==> config.mk <==
export PLATFORM = ihp-sg13g2
export DESIGN_NAME = down_timer
export DESIGN_NICKNAME = d
export VERILOG_FILES = /design/src/rtl/down_timer.sv
export SDC_FILE = /design/constraint.sdc
export NUM_CORES = 1
export LEC_CHECK = 0
export ABC_AREA = 1
export ABC_CLOCK_PERIOD_IN_PS = 1800
export BUFFER_PORTS_ARGS = -buffer_cell sg13g2_buf_2
export CAP_MARGIN = 20
export CORE_ASPECT_RATIO = 1.25
export CORE_MARGIN = 17
export CORE_UTILIZATION = 30
export CTS_CLUSTER_SIZE = 7
export DETAILED_ROUTE_END_ITERATION = 6
export GPL_TIMING_DRIVEN = 0
export PLACE_DENSITY_LB_ADDON = 0.08
export REMOVE_ABC_BUFFERS = 1
export SYNTH_ARGS = -nofsm -noshare
export SYNTH_HDL_FRONTEND = slang
export SYNTH_SLANG_ARGS = --single-unit
==> constraint.sdc <==
create_clock -name clk -period 1.8 [get_ports clk]
set_input_delay 0.27 -clock clk [delete_from_list [all_inputs] [get_ports clk]]
set_output_delay 0.27 -clock clk [all_outputs]
set_load 0.005 [all_outputs]
==> src/rtl/down_timer.sv <==
// Loadable down-counting timer / frequency divider with one-shot and periodic modes.
// tc pulses when a running count is found at zero; div_out toggles on every tc.
module down_timer #(
    parameter int WIDTH = 8
) (
    input  logic             clk,
    input  logic             rst,
    input  logic             load,
    input  logic [WIDTH-1:0] load_val,
    input  logic             start,
    input  logic             stop,
    input  logic             auto_reload,
    output logic [WIDTH-1:0] q,
    output logic             tc,
    output logic             div_out,
    output logic             busy,
    output logic             done
);

    localparam logic [1:0] IDLE = 2'd0;
    localparam logic [1:0] RUN  = 2'd1;
    localparam logic [1:0] DONE = 2'd2;

    logic [1:0]       state_reg, state_next;
    logic [WIDTH-1:0] q_reg, q_next;
    logic [WIDTH-1:0] reload_reg, reload_next;
    logic             tc_reg, tc_next;
    logic             div_reg, div_next;

    // Command priority: load > stop > start > counting. tc defaults low so it
    // can only ever be a single-cycle pulse unless a periodic N=0 re-arms it.
    always_comb begin
        state_next  = state_reg;
        q_next      = q_reg;
        reload_next = reload_reg;
        tc_next     = 1'b0;
        div_next    = div_reg;
        if (load) begin
            reload_next = load_val;
            q_next      = load_val;
            state_next  = IDLE;
        end else if (stop) begin
            state_next = IDLE;
        end else if (start && state_reg != RUN) begin
            if (state_reg == DONE) begin
                q_next = reload_reg;
            end
            state_next = RUN;
        end else if (state_reg == RUN) begin
            // Zero test comes before the decrement, so the count never wraps.
            if (q_reg == '0) begin
                tc_next  = 1'b1;
                div_next = ~div_reg;
                if (auto_reload) begin
                    q_next = reload_reg;
                end else begin
                    state_next = DONE;
                end
            end else begin
                q_next = q_reg - 1'b1;
            end
        end
    end

    always_ff @(posedge clk or negedge rst) begin
        if (!rst) begin
            state_reg  <= IDLE;
            q_reg      <= '0;
            reload_reg <= '0;
            tc_reg     <= 1'b0;
            div_reg    <= 1'b0;
        end else begin
            state_reg  <= state_next;
            q_reg      <= q_next;
            reload_reg <= reload_next;
            tc_reg     <= tc_next;
            div_reg    <= div_next;
        end
    end

    assign q       = q_reg;
    assign tc      = tc_reg;
    assign div_out = div_reg;
    assign busy    = (state_reg == RUN);
    assign done    = (state_reg == DONE);

endmodule

# Word-level counts from Yosys, hierarchy flattened
# Cells that the tools add are included.
dict set report totals {
  input_bits 14
  elab_cells 43
  output_inout_bits 12
  regBits 20
}
dict set report op_classes {
  reduce_logical 8
  n_mux 18
  n_addsub 1
  n_bitwise 4
  n_eq_ne 7
}
# op count
set op_table {}
lappend op_table {{2-to-1 mux 8 bit} 7}
lappend op_table {{2-to-1 mux 2 bit} 6}
lappend op_table {{zero test 8 bit} 1}
lappend op_table {{nonzero test 4 bit} 2}
lappend op_table {{subtractor 8 x 1 -> 8 bit (second input constant)} 1}
lappend op_table {{2-to-1 mux 1 bit} 5}
lappend op_table {{AND reduction 5 bit} 1}
lappend op_table {{!= test 4 x 3 -> 1 bit (second input constant)} 1}
lappend op_table {{!= test 4 bit (second input constant)} 1}
lappend op_table {{NOT 1 bit} 4}
lappend op_table {{AND reduction 4 bit} 1}
lappend op_table {{!= test 3 bit (second input constant)} 1}
lappend op_table {{AND reduction 3 bit} 1}
lappend op_table {{nonzero test 3 bit} 1}
lappend op_table {{equality test 2 x 1 -> 1 bit (second input constant)} 1}
lappend op_table {{equality test 2 bit (second input constant)} 1}
lappend op_table {{!= test 2 x 1 -> 1 bit (second input constant)} 1}
lappend op_table {{!= test 2 bit (second input constant)} 1}
lappend op_table {{logical AND 1 bit} 1}

# Longest topological paths before layout
# Gate-level depths: netlist of run 1.
dict set report logic_depth {
  depth_word 6
  ltp_mapped 10
  mapped_depth_nobuf 10
}

# Least setup slack after synthesis of run 1
# Ideal clock, no wire load.
dict set report synth_path {
  path_type {reg2reg}
  startpoint {register q_reg[0] (netlist: q[0])}
  endpoint {register q_reg[6] (netlist: q[6])}
  setup_slack_ps 631
  arrival_time_ps 1051
  setup_ps 118
  n_path_buf 0
  synth_period_minus_slack_ps 1169
  path_stages_with_launch 10
  cell_sequence {dfrbpq_1 > nor2_2 > nand3_1 > nor3_2 > nand4_1 > nand2_2 > nand2_2 > nor2_1 > nor2b_1 > nand2_2}
}
dict set report synth_via {
  elab_chain_cells 6
  word_cells_on_any_way 9
}
# element line
set synth_lines {}
lappend synth_lines {{from (decl)} 25} ;# logic [WIDTH-1:0] q_reg, q_next;
lappend synth_lines {{from (signal assigned)} 74} ;# q_reg <= q_next;
lappend synth_lines {{subtractor 8 x 1 -> 8 bit / zero test 8 bit (equally long branches)} {60, 51}}
lappend synth_lines {{2-to-1 mux 8 bit} 51} ;# if (q_reg == '0) begin
lappend synth_lines {{2-to-1 mux 8 bit} 49} ;# end else if (state_reg == RUN) begin
lappend synth_lines {{2-to-1 mux 8 bit} 44} ;# end else if (start && state_reg != RUN) begin
lappend synth_lines {{2-to-1 mux 8 bit} 42} ;# end else if (stop) begin
lappend synth_lines {{2-to-1 mux 8 bit} 38} ;# if (load) begin
# Parallel ways exist; a longest one is shown, timed or not. The select of a mux whose other input is x is not followed.
# A chain may end at the register's enable or synchronous reset.

# Worst setup path after layout of run 1
# Ends and elaborated chain as after synthesis.

==> results.txt, run 1 <==
At the end of routability-driven placement, the weighted congestion stood at 0.470. The final-report setup violation count came out at 0. The worst setup path is captured at a register. The fill cell total of the finished layout came out at 435. The type of element launching the critical path is a register.

The critical path goes through nor2_2 -> nand3_1 -> nor3_2 -> nand4_1 -> nand2_2 -> nand2_2 -> buf_1 -> nor2_1 -> nor2b_1 -> nand2_2. The cell sitting at the root of the clock tree is a sg13g2_buf_4. The sequential cells in the finished layout cover a total of between 900 and 1000 um^2. The total Metal4 wirelength after detailed routing came out at 16 um. The dominant cell by count in the synthesized netlist is sg13g2_nand2_1. The length of routed Metal3 wiring came out at 1830 um. The number of global-route vias before repair is 1,082. The analysis attributes to cell leakage a power of around 250 nW.

The maximum number of buffers from clock root to sink is 2. The number of ports placed on the die boundary is 26. The run finished with clean final reports. The antenna diode instance count came out at 0. Of the total power, the clock network draws 0.201. The net count of the finished layout is 195. The count of nets left with antenna violations once routing finished came out at 0.

TritonCTS built the clock tree. The number of antenna violations at the first check in global routing came out at 0. The number of failing hold endpoints at the final stage is 0. The number of port buffers came out at 25.

The total instance count after detailed placement came out at 174. Based on the critical path, the design can be clocked at up to 665 MHz. The worst setup path is of the register to register kind.

The die is 107 um wide. The initial standard-cell utilization of the core is 0.316. For this run, the leading register cell type out of synthesis is sg13g2_dfrbpq_1. Summed over all nets, the switching power comes to 0.194 mW.

The top fanout value on the critical path is 8. For the worst setup path, the data arrival time is 1.57 ns. The routed length per placed instance is 22.6 um. Setup repair after global routing left no endpoint under its margin. The post-route non-filler standard cell count came out at between 150 and 200. In the final layout, the share of cells above drive strength 1 is 0.212.

The number of instances in the synthesized netlist came out at roughly 140. The die is around 120 um tall. In the final timing run, aggregate negative setup slack is 0 ns. The all-layer global routing usage came out at 0.0475. The worst hold margin is 0.257 ns. After detailed routing, the wire length on Metal2 is ~2200 um. Detailed placement finished with a half-perimeter wire length of 3160 um. Row generation in the floorplan step produced 23 rows. The total clock sinks came out at 20. The cell area reported after detailed placement came out at 2250 um^2. In the routed design, unresolved DRC markers number 0.

The routed wire length is about 4000 um. Entering global routing, the biggest net connects 9 pins. The proportion of synthesized chip area in sequential cells is 0.495. The remaining global-route overflow is 0. The minimum clock period is 1.50 ns.

Of all cell types, the one taking the most synthesized area is sg13g2_dfrbpq_1. The routed layout has roughly 960 vias. The overall die area is between 10,000 and 15,000 um^2.

Of the total power, the share spent switching nets is 0.194. The initial DRC count came out at between 40 and 50. The insertion delay of the later-clocked pin in the worst-skew pair is between 0.15 and 0.2 ns.

The final-report max-slew violation count is 0. The final non-filler cell area is 2320 um^2. The number of max-fanout violations in the final report came out at 0. The top-area cell type share of the netlist area came out at 0.495.

The path class of the tightest hold or removal check is primary input to register. The multi-input gate area in the final layout came out at 869 um^2. The internal power of the cells totals roughly 0.80 mW.

At the placement stage, the worst setup path has a slack of roughly 0.3 ns. The clock tree synthesis step divided the H-tree into 2 levels. For this floorplan the total number of well-tap instances is 0.

The total of max-cap violations came out at 0. The length of the first detailed-routing pass in iterations is 4. The area inside the core boundary came out at ~6300 um^2. Power comes to approximately 1.0 mW. The wire length of the first global-routing pass came out at around 6700 um. Post-CTS timing repair inserted 0 buffers for setup. The largest stage delay on the critical path came out at 0.23 ns. Among all stages on the critical path, the largest delay is contributed by sg13g2_dfrbpq_1. The required time of the worst setup path is roughly 1.9 ns.

Power spread over the standard cell area amounts to 430 nW/um^2. Of the available clock period, the critical path in the final layout requires 0.835. By area the synthesized netlist is led by sg13g2_dfrbpq_1, sg13g2_nand2_1, sg13g2_a21oi_1.

The cell area that synthesis handed to floorplanning was between 1500 and 2000 um^2. Sorting the synthesized cells by how often they occur yields sg13g2_nand2_1, sg13g2_dfrbpq_1, sg13g2_inv_1, sg13g2_a21oi_1, sg13g2_nor2_1. The post-synthesis sequential element count came out at 20.

The share of total power in sequential cells is 0.666. The post-synthesis average cell area is approximately 14 um^2. The worst path setup slack after routing is just under 0.3 ns. The cell seen most often among critical-path stages is sg13g2_nand2_2. The largest voltage drop on the vdd net is around 0.0026 V.

Between clock sinks in the finished design, the worst skew comes to 0.00306 ns. The count of hold buffers inserted by post-cts repair is 0. The via-per-instance ratio came out at 5.37.

The area added between synthesis and finish came out at 17.3%. The count of different cell masters after synthesis is 18. The total of cells resized after clock tree synthesis is 0.

The transition at the pin with the smallest max-transition slack came out at 0.255 ns. Headroom to the max-slew limit came out at 0.898. After clock tree synthesis, the clock-pin slew on the worst setup and hold paths is 0.04 ns. The setup slack of the most critical reg-to-reg path came out at around 0.30 ns. The CTS buffer count came out at 5. The synthesis warning total is 1. Of the total power, combinational logic draws 0.133. Once layout is complete, the utilization of the core stands at 0.371.
[power groups by stage]
stage          sequential [mW]  clock [mW]  combinational [mW]
5_1_grt                  0.670       0.227               0.155
3_3_place_gp             0.671           0               0.130
2_1_floorplan            0.669           0              0.0738
4_1_cts                  0.666       0.210               0.136
6_report                 0.666       0.200               0.133
3_5_place_dp             0.673           0               0.135
[critical path, delay by kind of cell, from the launching register on]
kind	cells	cell delay [ns]
simple gates	9	0.99
buf+inv	1	0.16
flops	1	0.23
[worst paths after layout]
path / endpoint / from / depth (start not counted)
max in group asynchronous: q[5]$_DFFE_PN0P_ / rst / 3
min in group asynchronous: state_reg[1]$_DFFE_PN0P_ / rst / 2
min: reload_reg[3]$_DFFE_PN0P_ / load_val[3] / 3
max reg2reg: q[6]$_DFFE_PN0P_ / q[0]$_DFFE_PN0P_ / 10
max: q[6]$_DFFE_PN0P_ / q[0]$_DFFE_PN0P_ / 10
min reg2reg: div_out$_DFFE_PN0P_ / div_out$_DFFE_PN0P_ / 1
[final cells by class]
cell class / count / share of cell area
clock buffers: 5 / 0.0313
inverters: 20 / 0.0493
multi-input cells: 101 / 0.375
flip-flops and latches: 20 / 0.422
repair buffers: 33 / 0.123
[cells in the final DEF, fill, tap and decap left out]
| cell | n |
|---|---|
| sg13g2_or3_1 | 1 |
| sg13g2_dfrbpq_1 | 20 |
| sg13g2_inv_1 | 19 |
| sg13g2_nor2_2 | 1 |
| sg13g2_nor3_2 | 2 |
| sg13g2_nand2_1 | 41 |
| sg13g2_nand4_1 | 1 |
| sg13g2_nor2_1 | 13 |
| sg13g2_nor2b_1 | 3 |
| sg13g2_xor2_1 | 3 |
| sg13g2_nand2b_1 | 1 |
| sg13g2_xnor2_1 | 1 |
| sg13g2_nand3_1 | 7 |
| sg13g2_a21oi_1 | 18 |
| sg13g2_buf_4 | 5 |
| sg13g2_buf_1 | 8 |
| sg13g2_nand2_2 | 4 |
| sg13g2_inv_4 | 1 |
| sg13g2_buf_2 | 25 |
| sg13g2_o21ai_1 | 5 |
[kinds of logic (layout without fill, tap and decap cells)]
group                  count (synthesis)  count (layout)  synth area share
AND/OR/NAND/NOR                       74              74             0.305
AO/OA/AOI/OAI                         23              23             0.106
buffers and inverters                 22              58            0.0651
flip-flops                            20              20             0.495
XOR/XNOR                               4               4            0.0294
[metal layers]
metal,up-vias,GRT usage,part of all wire
Metal4,0,0,0.0040
Metal1,539,-,-
Metal2,415,0.113,0.54
Metal5,-,0,0
Metal3,7,0.0796,0.45
Note: power is estimated with default switching activity, not from simulation.
==> inputs of run 2 (changes only) <==
--- a/config.mk
+++ b/config.mk
@@ -6,7 +6,7 @@
 export NUM_CORES = 1
 export LEC_CHECK = 0
 export ABC_AREA = 1
-export ABC_CLOCK_PERIOD_IN_PS = 1800
+export ABC_CLOCK_PERIOD_IN_PS = 1500
 export BUFFER_PORTS_ARGS = -buffer_cell sg13g2_buf_2
 export CAP_MARGIN = 20
 export CORE_ASPECT_RATIO = 1.25
==> constraint.sdc (replaced) <==
create_clock -name clk -period 1.5 [get_ports clk]
set_input_delay 0.225 -clock clk [delete_from_list [all_inputs] [get_ports clk]]
set_output_delay 0.225 -clock clk [all_outputs]
set_load 0.005 [all_outputs]
==> run 2 against run 1 <==
Compared with the run above:
- setup slack got worse by 0.15 ns
- sequential power increased by 20%
- total power up 20%
- maximum frequency grew 11%
- core utilization rose by 0.49 points
- die area unchanged
==> results.txt, run 2 (synthesis results as in run 1) <==
The total of max-cap violations is 0 (unchanged). The critical path goes through nor2_2 -> nand3_1 -> nor3_2 -> nand4_1 -> nand2_2 -> nand2_2 -> buf_2 -> nor2_1 -> nor2b_1 -> nand2_2. Leaving out fill and tap cells, the most frequent cell in the layout is sg13g2_nand2_1. The insertion delay of the later-clocked pin in the worst-skew pair is 0.19 ns (about the same).

The minimum clock period came to 1.35 ns (-0.151 ns). The number of max-fanout violations in the final report is 0 (unchanged). The total instance count after detailed placement is 174 (unchanged). In the layout the commonest cells are sg13g2_nand2_1, sg13g2_buf_2, sg13g2_dfrbpq_1. The number of ports placed on the die boundary came out at 26 (unchanged). The maximum number of buffers from clock root to sink came out at 2 (unchanged). The via-per-instance ratio is 5.30 (-1.3%). The worst max-slew margin expressed relative to the limit is 0.898 (about the same). The fill cell total of the finished layout is 433 (-0.46%). The setup path with the least slack is of type register to register. The count of hold buffers inserted by post-cts repair is 0 (unchanged).

The post-route non-filler standard cell count is 182 (+1.7%). The power density over cell area is 511 nW/um^2 (+19%). The clock tree from TritonCTS is built. The routed length per placed instance is 22.7 um (+0.32%). The final-report max-slew violation count was 0 (unchanged).

The share of total power in sequential cells is 0.665 (about the same). The worst setup path is captured at a register. The clock-pin slew on the worst setup and hold paths is 0.04 ns (about the same). The fraction of power spent switching nets was 0.195 (+0.000981). The number of antenna violations at the first check in global routing is 0 (unchanged). The clock root buffer is sg13g2_buf_4.

The transition at the pin with the smallest max-transition slack is 0.255 ns (+0.000103 ns). The area inside the core boundary is 6260 um^2 (unchanged). The largest stage delay on the critical path came out at 0.23 ns (about the same). The number of nets with antenna violations after routing came out at 0 (unchanged). The period utilization was 0.901 (+0.0662). The final-report setup violation count came out at 0 (unchanged).

The relative contribution of combinational cells to total power came to 0.134 (about the same). The worst setup path is launched from a register. The largest voltage drop on the vdd net was 0.00316 V (+20%).

The net switching power is 0.234 mW (+21%). Setup repair after global routing left no endpoint under its margin. The length of the first detailed-routing pass in iterations is 3 (-1). The setup TNS came out at 0 ns (unchanged). The total power draw is 1.20 mW (+20%). The largest net degree at the start of global routing is 9 (unchanged).

The standard-cell row count came out at 23 (unchanged). The detailed placement HPWL came out at 3160 um (unchanged). The overall die area came out at 13,300 um^2 (unchanged). The path class of the tightest hold or removal check is primary input to register. The top fanout value on the critical path came out at 8 (unchanged). The internal power consumption came out at 0.966 mW (+20%).

The number of failing hold endpoints at the final stage came out at 0 (unchanged). The slowest stage cell on the critical path is sg13g2_dfrbpq_1. The all-layer global routing usage is 0.0476 (+0.000156). The inserted tap cell count came to 0 (unchanged). The remaining global-route overflow was 0 (unchanged). The number of global-route vias before repair came out at 1,075 (-0.65%).

The vias after detailed routing came to 964 (+0.31%). The CTS buffer count came out at 5 (unchanged). The horizontal die dimension is 107 um (unchanged). The initial DRC count came to 39 (-20%). The number of remaining DRC errors was 0 (unchanged). The routed wire length came out at 4130 um (+2.0%). The buffer and inverter count on the worst path is 1 (unchanged). The proportion of layout cells with a drive suffix above 1 is 0.220 (+0.00749).

The wire length of the first global-routing pass is 6700 um (unchanged). The final non-filler cell area came out at 2350 um^2 (+1.3%). The top achievable clock speed is 740 MHz (+11%). The worst endpoint data arrival time is 1.42 ns (-0.15 ns).

The net count of the finished layout was 198 (+1.5%). The required time of the worst setup path came out at 1.57 ns (-0.30 ns). In this design, the critical path's most frequently occurring cell is sg13g2_nand2_2. The antenna diode instance count came to 0 (unchanged). The clock share of power is 0.201 (about the same).

The flow ran to the end, and the final reports show no timing, DRC or antenna violations. The worst hold margin was 0.212 ns (-0.0450 ns). The cell area reported after detailed placement is 2250 um^2 (unchanged). The initial standard-cell utilization of the core is 0.316 (unchanged). The number of H-tree branching levels is 2 (unchanged). The final clock skew is 0.00222 ns (-0.000840 ns). The global placement routability congestion came to 0.470 (unchanged).

The y dimension of the die came to 125 um (unchanged). The number of port buffers is 25 (unchanged). The leakage power summed over all cells came out at 250 nW (-0.72%).

The area added between synthesis and finish came out at 18.9%. The total clock sinks came to 20 (unchanged). The category of cells accounting for the largest share of critical-path delay is simple AND/OR/NAND/NOR gates.
-- run 2: cell count changes in the layout (fill, tap and decap cells not counted) --
cell,change
sg13g2_buf_1,+1
sg13g2_buf_4,+1
sg13g2_buf_2,+1
-- run 2: per-layer routing --
metal	vias up	track usage	wire length, um
Metal2	417	0.114	2260
Metal5	-	0	0
Metal3	3	0.0799	1860
Metal1	544	-	-
Metal4	0	0	8
-- run 2: final timing paths --
check | cells past startpoint | start | end | slack, ns
setup / recovery | 10 | q[0]$_DFFE_PN0P_ | q[6]$_DFFE_PN0P_ | 0.15
hold / removal | 3 | load_val[6] | reload_reg[6]$_DFFE_PN0P_ | 0.21
min in group asynchronous | 2 | rst | state_reg[1]$_DFFE_PN0P_ | 0.43
max in group asynchronous | 3 | rst | q[5]$_DFFE_PN0P_ | 0.75
hold reg to reg | 1 | div_out$_DFFE_PN0P_ | div_out$_DFFE_PN0P_ | 0.28
setup reg to reg | 10 | q[0]$_DFFE_PN0P_ | q[6]$_DFFE_PN0P_ | 0.15
-- run 2: power groups by stage --
stage          sequential, mW  combinational [mW]  clock [mW]
2_1_floorplan           0.802              0.0886           0
3_3_place_gp            0.806               0.156           0
3_5_place_dp            0.807               0.163           0
4_1_cts                 0.800               0.164       0.251
5_1_grt                 0.804               0.187       0.272
6_report                0.799               0.161       0.241
-- run 2: worst min-delay path, stage by stage --
cell,delay (ns)
sg13g2_buf_2,0.06
sg13g2_nand2_1,0.04
sg13g2_o21ai_1,0.04
-- run 2: final cells by class --
| cell class | instances | area, um^2 | area share |
|---|---|---|---|
| multi-input combinational | 101 | 869 | 0.370 |
| sequential | 20 | 980 | 0.417 |
| clock buffer | 5 | 72.6 | 0.0309 |
| inverter | 20 | 114 | 0.0486 |
| timing repair buffer | 36 | 316 | 0.134 |
-- run 2: what timing repair did --
action	in CTS	in global routing
pin swaps	1	1
gates resized for setup	0	1
setup buffers	1	2
setup endpoints to repair	1	6
-- run 2: metrics by stage --
step,setup slack (ns),utilization
global route,0.0111,0.376
global placement,0.0608,0.350
finish,0.148,0.376
detailed placement,-0.00343,0.359
CTS,0.0800,0.372
floorplan,0.328,-
